$ cat src/rtl/usart_pkg.sv
// Shared USART constants and the frame-packing helper used by the transmit serializer.
package usart_pkg;

  localparam int   FRAME_LEN = 10;
  localparam int   DATA_BITS = 8;
  localparam logic LINE_IDLE = 1'b1;
  localparam int   CNT_W     = $clog2(FRAME_LEN + 1);

  typedef logic [FRAME_LEN-1:0] frame_t;
  typedef logic [CNT_W-1:0]     cnt_t;

  // Start bit sits at index 0 so it leaves the shift register first.
  function automatic frame_t build_frame(input logic                 start_bit,
                                         input logic [DATA_BITS-1:0] data,
                                         input logic                 stop_bit);
    return {stop_bit, data, start_bit};
  endfunction

endpackage

$ cat src/rtl/sync_rise_detect.sv
// Two-flop synchronizer for an asynchronous request line, followed by a
// rising-edge detector that yields a single-cycle pulse in the CLK domain.
module sync_rise_detect (
  input  logic CLK,
  input  logic CLR,
  input  logic async_in,
  output logic rise
);

  logic s1_r;
  logic s2_r;
  logic p_r;

  // Synchronizer stages plus the delay flop used for edge detection.
  always_ff @(posedge CLK or posedge CLR) begin
    if (CLR) begin
      s1_r <= 1'b0;
      s2_r <= 1'b0;
      p_r  <= 1'b0;
    end else begin
      s1_r <= async_in;
      s2_r <= s1_r;
      p_r  <= s2_r;
    end
  end

  assign rise = s2_r & ~p_r;

endmodule

$ cat src/rtl/piso_shift.sv
// Parallel-in/serial-out USART frame serializer: captures start, eight data bits
// and stop on a synchronized request, then shifts them out LSB-first at one bit per CLK.
module piso_shift
  import usart_pkg::*;
(
  input  logic CLK,
  input  logic CLR,
  input  logic TX_IN,
  input  logic D7,
  input  logic D6,
  input  logic D5,
  input  logic D4,
  input  logic D3,
  input  logic D2,
  input  logic D1,
  input  logic D0,
  input  logic START_Bit,
  input  logic STOP_Bit,
  output logic SERIAL_OUT
);

  logic                 req_s;
  logic [DATA_BITS-1:0] data_s;
  frame_t               sr_r;
  frame_t               sr_next_s;
  cnt_t                 cnt_r;
  cnt_t                 cnt_next_s;

  sync_rise_detect u_sync (
    .CLK      (CLK),
    .CLR      (CLR),
    .async_in (TX_IN),
    .rise     (req_s)
  );

  assign data_s = {D7, D6, D5, D4, D3, D2, D1, D0};

  // Shift while busy; a request is only honoured once the counter has drained,
  // so one arriving on the final shift cycle is dropped rather than queued.
  always_comb begin
    sr_next_s  = sr_r;
    cnt_next_s = cnt_r;
    if (cnt_r != cnt_t'(0)) begin
      sr_next_s  = {LINE_IDLE, sr_r[FRAME_LEN-1:1]};
      cnt_next_s = cnt_r - cnt_t'(1);
    end else if (req_s) begin
      sr_next_s  = build_frame(START_Bit, data_s, STOP_Bit);
      cnt_next_s = cnt_t'(FRAME_LEN);
    end else begin
      sr_next_s  = sr_r;
      cnt_next_s = cnt_r;
    end
  end

  // Frame and bit-count state; reset parks the line at idle immediately.
  always_ff @(posedge CLK or posedge CLR) begin
    if (CLR) begin
      sr_r  <= {FRAME_LEN{LINE_IDLE}};
      cnt_r <= cnt_t'(0);
    end else begin
      sr_r  <= sr_next_s;
      cnt_r <= cnt_next_s;
    end
  end

  // The line is driven straight from a flop so no input can glitch it.
  assign SERIAL_OUT = sr_r[0];

endmodule

$ cat config.mk
export PLATFORM = asap7
export DESIGN_NAME = piso_shift
export DESIGN_NICKNAME = d
export VERILOG_FILES = /design/src/rtl/usart_pkg.sv /design/src/rtl/sync_rise_detect.sv /design/src/rtl/piso_shift.sv
export SDC_FILE = /design/constraint.sdc
export NUM_CORES = 1
export LEC_CHECK = 0
export ABC_CLOCK_PERIOD_IN_PS = 165
export BUFFER_PORTS_ARGS = -buffer_cell BUFx2_ASAP7_75t_R
export CORE_MARGIN = 1
export CORE_UTILIZATION = 56
export CORNER = BC
export DETAILED_ROUTE_END_ITERATION = 8
export PLACE_DENSITY = 0.87
export SYNTH_ARGS = -nofsm -noshare
export SYNTH_HDL_FRONTEND = slang
export SYNTH_SLANG_ARGS = --single-unit
$ cat constraint.sdc
# times in ps, capacitances in fF
create_clock -name CLK -period 165 [get_ports CLK]
set_input_delay 33 -clock CLK [delete_from_list [all_inputs] [get_ports CLK]]
set_output_delay 33 -clock CLK [all_outputs]
set_load 5 [all_outputs]
==> results by group, run 1 <==
Final layout
  – Area growth syn-to-layout: 23.60%
  – Diodes inserted: 0
  – Nets: 138
  – Core Util, Final: 0.7529
  – Total of fill cells in the finished design: 98
  – Layout cell share with drive strength beyond 1: 0.4435

Routing
  – Final wirelength: 228 µm
  – Number of routed nets with antenna violations: 0
  – TritonRoute pass-1 iters: 2
  – Iter 0 DRT Violations: 8
  – WL/cell: between 1 and 1.5 µm
  – Via/cell ratio: approximately 5.7
  – DRC: 0
  – Vias: roughly 910

Synthesis
  – Mapped Avg Cell Area: between 0.15 and 0.2 µm²
  – Sequential fraction of the synthesis area: 0.4742
  – Synthesized flop and latch total: 17
  – Yosys warns: 1
  – Synth unique cells: 21
  – Compound-Gate Fraction of Synth Area: 0.2489
  – Xor and xnor area share after synthesis: 0.01180
  – Mapped cell area: between 10 and 15 µm²
  – Syn Inst Count: between 80 and 90
  – Post-synthesis simple-gate area fraction: 0.1856
  – Adder-Cell Fraction of Synth Area: 0
  – Largest family of logic cells by synthesized area: compound AO/OA/AOI/OAI gates

Setup path
  – Slowest stage cell, crit path: DFFASRHQNx1
  – Worst endpoint required time: 188 ps
  – Top Family by Delay on Critical Path: simple AND/OR/NAND/NOR gates
  – Critical Path End Type: flip-flop
  – Slowest stage delay, CP: about 53 ps
  – CP cell instances: AND4x2 > OR2x4 > OA31x2
  – Startpoint types: flip-flop
  – Critical Setup Path Class: reg -> reg
  – Worst EP arrival: 175 ps
  – Worst Path Max Fanout: 11
  – WP buf/inv: 0

Power
  – Sw frac: 0.3423
  – Combinational share of power: 0.529
  – Sequential share of power: 0.360
  – Clk pwr share: 0.111
  – Psw: between 0.2 and 0.25 mW
  – Leak pwr: about 7.9 nW
  – Peak VDD IR: ~16000 µV
  – Int Pwr: 0.4712 mW
  – PwrDens: ~43000 nW/µm²

STA
  – Final Critical Period: 152.9 ps
  – RSZ-0062 raised after global routing: false
  – Setup TNS: 0 ps
  – Tightest Pin Transition: 71.42 ps
  – Setup-failing EPs final: 0
  – Clk_skew: 2.542 ps
  – Final hold viol count: 0
  – Final Max Tran Viols: 0
  – Fmax: around 6.5 GHz
  – Relative slew margins: 0.7768
  – Final period util: 0.9264

Clock network
  – Cts bufs inserted: 3
  – H-tree Lvls: 1
  – CTS root buf: BUFx2
  – CTS tree: done
  – CTS max path bufs: 2
  – Clock slew at reported path FFs: around 21 ps
  – Sink Count: 17
  – Worst skew pair latency: between 30 and 40 ps

Job
  – Max-cap violations: 0

Global route
  – M4 GRT Util: 0.02144
  – First-pass GRT wire length: between 300 and 400 µm
  – All-Layer GR Usage: 0.06550
  – M3 Resource Use GR: 0.1326
  – GRT M2 Usage: 0.1342
  – Vias in the first global route: ~900
  – Largest net degree at the start of global routing: 14
  – Gr ovfl total: 0
  – Grt peak-use layer: M2

Floorplan
  – Area of the core: 22.31 µm²
  – Die Width: 6.925 µm
  – Die Y: 6.925 µm
  – Cell Rows: 17
  – Initial core utilization: 0.6092
  – Top Ports: 14
  – Total die area: around 48 µm²

Outcome
  – Outcome: finished clean

Place
  – I/O Buffers: 13
  – Detailed placer's ending HPWL: between 150 and 200 µm
  – Gpl congestion: approximately 0.49

Hold path
  – Worst hold path class: in -> reg
[worst paths after layout]
check | cells after the start | end | slack (ps) | from
worst max-delay path | 3 | sr_r[6] | 12 | cnt_r[2]
worst min-delay path | 2 | u_sync.s1_r | 9 | TX_IN
worst max register to register | 3 | sr_r[6] | 12 | cnt_r[2]
worst min register to register | 1 | u_sync.s2_r | 33 | u_sync.s1_r
max in group asynchronous | 3 | sr_r[9] | 105 | CLR
min in group asynchronous | 2 | sr_r[5] | 12 | CLR
[cells by family after synthesis]
family                 Yosys count
AO/OA/AOI/OAI                   23
AND/OR/NAND/NOR                 27
flip-flops                      17
buffers and inverters           19
other                            1
XOR/XNOR                         1
[layer usage]
metal	share of wire	wire, µm
M2	0.34	77
M3	0.51	116
M4	0.10	23
M5	0.044	10
M6	0	0
M7	0	0
[synthesized netlist by cell type, drive strengths merged]
master     number  area (µm²)
OR3             2      0.1750
AO31            1      0.2333
OA21            8      0.8165
XOR2            1      0.1604
OR2             9      0.8165
NOR2            2      0.1750
NAND2           1      0.1458
BUF             4      0.3791
TIEHI           1     0.04374
AND2            1     0.08748
INV            15      0.6561
OA31            8       1.750
AO21            4      0.3499
AOI21           2      0.2333
AND3            9      0.7873
DFFASRHQN      17       6.444
AND4            3      0.3353
[cell usage in the layout, fill, tap and decap left out]
cell / n
AND2x2: 1
AND4x1: 1
TIEHIx1: 17
OA31x2: 8
INVx1: 15
NOR2x1: 2
OR2x2: 8
BUFx6f: 1
XOR2x2: 1
AOI21x1: 2
OR2x4: 1
AND3x1: 9
AND4x2: 2
AO21x1: 4
NAND2x2: 1
OA21x2: 8
AO31x2: 1
BUFx3: 5
DFFASRHQNx1: 17
OR3x1: 2
BUFx2: 18
[metrics by stage]
step / hold WS, ps / cell area (µm²) / std cells / setup slack [ps] / power, mW
after CTS: 8.153 / 16.80 / 158 / 12.73 / 0.7174
after global placement: 32.15 / 16.43 / 153 / 16.58 / 0.6311
after detailed placement: 33.90 / 16.43 / 153 / 14.14 / 0.6401
after floorplan: 23.03 / 14.29 / 104 / 17.00 / 0.5942
after global routing: 7.644 / 16.80 / 158 / 9.852 / 0.7383
final: 8.531 / 16.80 / 158 / 12.14 / 0.7164
[flip-flops by register name, indices dropped and copies added, names as in the netlist]
name         cells
sr_r            10
u_sync.p_r       1
u_sync.s1_r      1
u_sync.s2_r      1
cnt_r            4
[power groups by stage]
stage	combinational (mW)	clock (mW)	sequential (mW)
floorplan	0.323	0	0.271
global placement	0.370	0	0.261
detailed placement	0.377	0	0.263
CTS	0.379	0.0806	0.258
global route	0.395	0.0836	0.260
finish	0.379	0.0794	0.258
[final cells by class]
cell class / instances / area [µm²] / area share
tie: 17 / 0.7436 / 0.04427
inverter: 15 / 0.6561 / 0.03906
clock buffer: 4 / 0.2916 / 0.01736
timing repair buffer: 20 / 1.604 / 0.09549
multi-input combinational: 51 / 6.065 / 0.3611
sequential: 17 / 6.444 / 0.3837
tap: 34 / 0.9914 / 0.05903
[repair_timing]
item	4_1_cts	5_1_grt
endpoints found under the hold margin	1	0
resized for setup	0	0
hold buffers	1	0
setup buffers	0	0
setup endpoints to repair	0	0
Note: power is estimated with default switching activity, not from simulation.
==> run 2: changes to the inputs <==
RECOVER_POWER = 50   (was unset)
TNS_END_PERCENT = 20   (was unset)
==> run 2 against run 1 <==
Effect of this change: critical path depth unchanged; global-route usage did not move; flip-flop and latch count is the same; first-iteration DRC count is the same; non-clock buffer count is the same; total power down 0.12%; register-to-register slack about the same; critical endpoint unchanged; largest cell class unchanged; highest routed layer unchanged.
==> results by group, run 2 (synthesis gave the netlist of run 1 again) <==
Outcome
  – Outcome: finished clean

Place
  – Detailed placer's ending HPWL: 181.1 µm (unchanged)
  – I/O Buffers: 13 (unchanged)
  – Gpl congestion: 0.4918 (unchanged)
  – Place WS: 14.14 ps (unchanged)
  – Cells after DPL: 153 (unchanged)

Floorplan
  – Die Y: 6.925 µm (unchanged)
  – Cell Rows: 17 (unchanged)
  – Die Width: 6.925 µm (unchanged)
  – Area of the core: 22.31 µm² (unchanged)
  – Total die area: 47.96 µm² (unchanged)
  – Top Ports: 14 (unchanged)
  – Initial core utilization: 0.6092 (unchanged)

Power
  – Clk pwr share: 0.111 (about the same)
  – Psw: 0.2451 mW (about the same)
  – PwrDens: 42790 nW/µm² (+0.32%)
  – Sw frac: 0.3426 (about the same)
  – Peak VDD IR: 15950 µV (about the same)
  – Int Pwr: 0.4704 mW (-0.15%)
  – Leak pwr: 7.835 nW (-1.1%)
  – Combinational share of power: 0.529 (about the same)
  – Sequential share of power: 0.360 (about the same)
  – Power, Total: 0.7156 mW (-0.12%)

Global route
  – All-Layer GR Usage: 0.06550 (unchanged)
  – Largest net degree at the start of global routing: 14 (unchanged)
  – First-pass GRT wire length: 399 µm (unchanged)
  – Gr ovfl total: 0 (unchanged)
  – Vias in the first global route: 901 (unchanged)

STA
  – Final period util: 0.9264 (unchanged)
  – Final Max Tran Viols: 0 (unchanged)
  – Setup-failing EPs final: 0 (unchanged)
  – Slack of the critical path: 12.14 ps (unchanged)
  – Relative slew margins: 0.7768 (unchanged)
  – Final hold viol count: 0 (unchanged)
  – RSZ-0062 raised after global routing: false
  – Clk_skew: 2.542 ps (unchanged)
  – Setup TNS: 0 ps (unchanged)
  – Final Critical Period: 152.9 ps (unchanged)
  – Fmax: 6.542 GHz (unchanged)
  – Tightest Pin Transition: 71.42 ps (unchanged)

Clock network
  – Post-cts resize count: 0 (unchanged)
  – Cts bufs inserted: 3 (unchanged)
  – CTS root buf: BUFx2
  – Clock slew at reported path FFs: 21 ps (about the same)
  – CTS max path bufs: 2 (unchanged)
  – Sink Count: 17 (unchanged)
  – H-tree Lvls: 1 (unchanged)
  – CTS tree: done
  – Worst skew pair latency: 33 ps (about the same)

Final layout
  – Commonest cells after routing, fill and taps aside: BUFx2 (19), DFFASRHQNx1 (17), TIEHIx1 (17), INVx1 (15), AND3x1 (9)
  – Max reg flops: 10 (unchanged)
  – Layout cell share with drive strength beyond 1: 0.4435 (unchanged)
  – Commonest non-fill, non-tap cell in the layout: BUFx2
  – Top Registers: sr_r x10, cnt_r x4
  – Diodes inserted: 0 (unchanged)
  – Area growth syn-to-layout: 23.06%
  – Final Non-Filler Cells: 158 (unchanged)
  – Nets: 138 (unchanged)
  – Reg with most FFs: sr_r

Routing
  – Number of routed nets with antenna violations: 0 (unchanged)
  – DRC: 0 (unchanged)
  – Final wirelength: 228 µm (unchanged)
  – WL/cell: 1.443 µm (unchanged)
  – TritonRoute pass-1 iters: 2 (unchanged)
  – Iter 0 DRT Violations: 8 (unchanged)
  – Via/cell ratio: 5.728 (unchanged)
  – Vias: 905 (unchanged)

Hold path
  – Worst hold path class: in -> reg
  – Min-Delay Path Depth: 2 (unchanged)

Setup path
  – R2R depth: 3 (unchanged)
  – Worst Path Max Fanout: 11 (unchanged)
  – Startpoint types: flip-flop
  – Worst EP arrival: 175 ps (about the same)
  – Worst endpoint required time: 188 ps (about the same)
  – Setup slack, reg-to-reg: 12 ps (about the same)
  – Critical Path End Type: flip-flop
  – Critical Setup Path Class: reg -> reg

Job
  – Max-cap violations: 0 (unchanged)
[run 2: cell types whose count changed in the layout (fill, tap and decap cells not counted)]
cell / change
BUFx2: +1
BUFx6f: -1
[run 2: worst paths after layout]
kind                             start     endpoint
min reg2reg                u_sync.s1_r  u_sync.s2_r
max in group asynchronous          CLR      sr_r[9]
max                           cnt_r[2]      sr_r[6]
max reg2reg                   cnt_r[2]      sr_r[6]
min                              TX_IN  u_sync.s1_r
min in group asynchronous          CLR      sr_r[5]
[run 2: metal layers]
metal	track usage	vias to the layer above	routed length (µm)
M7	0	-	0
M6	0	0	0
M5	0.03240	0	10
M4	0.02144	13	23
M3	0.1326	70	116
M2	0.1342	475	77
M1	-	347	-
[run 2: power groups by stage]
stage / Sequential (mW) / Combinational [mW] / Clock [mW]
4_1_cts: 0.258 / 0.379 / 0.0806
6_report: 0.258 / 0.378 / 0.0794
3_3_place_gp: 0.261 / 0.370 / 0
3_5_place_dp: 0.263 / 0.377 / 0
5_1_grt: 0.260 / 0.394 / 0.0836
2_1_floorplan: 0.271 / 0.323 / 0
[run 2: worst max-delay path: stages, from the launching register on]
cell         delay, ps
DFFASRHQNx1         53
AND4x2              43
OR2x4               26
OA31x2              20
[run 2: cell type report]
| cell class | count | area, µm² |
|---|---|---|
| Timing Repair Buffer | 20 | 1.531 |
| Tie cell | 17 | 0.7436 |
| Tap cell | 34 | 0.9914 |
| Multi-Input combinational cell | 51 | 6.065 |
| Clock buffer | 4 | 0.2916 |
| Sequential cell | 17 | 6.444 |
| Inverter | 15 | 0.6561 |
| Fill cell | 99 | 5.584 |
[run 2: what timing repair did]
action                                  CTS  global route
hold buffers                              1             0
setup buffers                             0             0
endpoints found under the setup margin    0             0
endpoints found under the hold margin     1             0
[run 2: through the flow]
stage	util	hold slack [ps]	instance area, µm²
after detailed placement	0.7366	33.90	16.43
final	0.7497	8.531	16.72
after global placement	0.7366	32.15	16.43
after floorplan	-	23.03	14.29
after global routing	0.7497	7.644	16.72
after CTS	0.7529	8.153	16.80
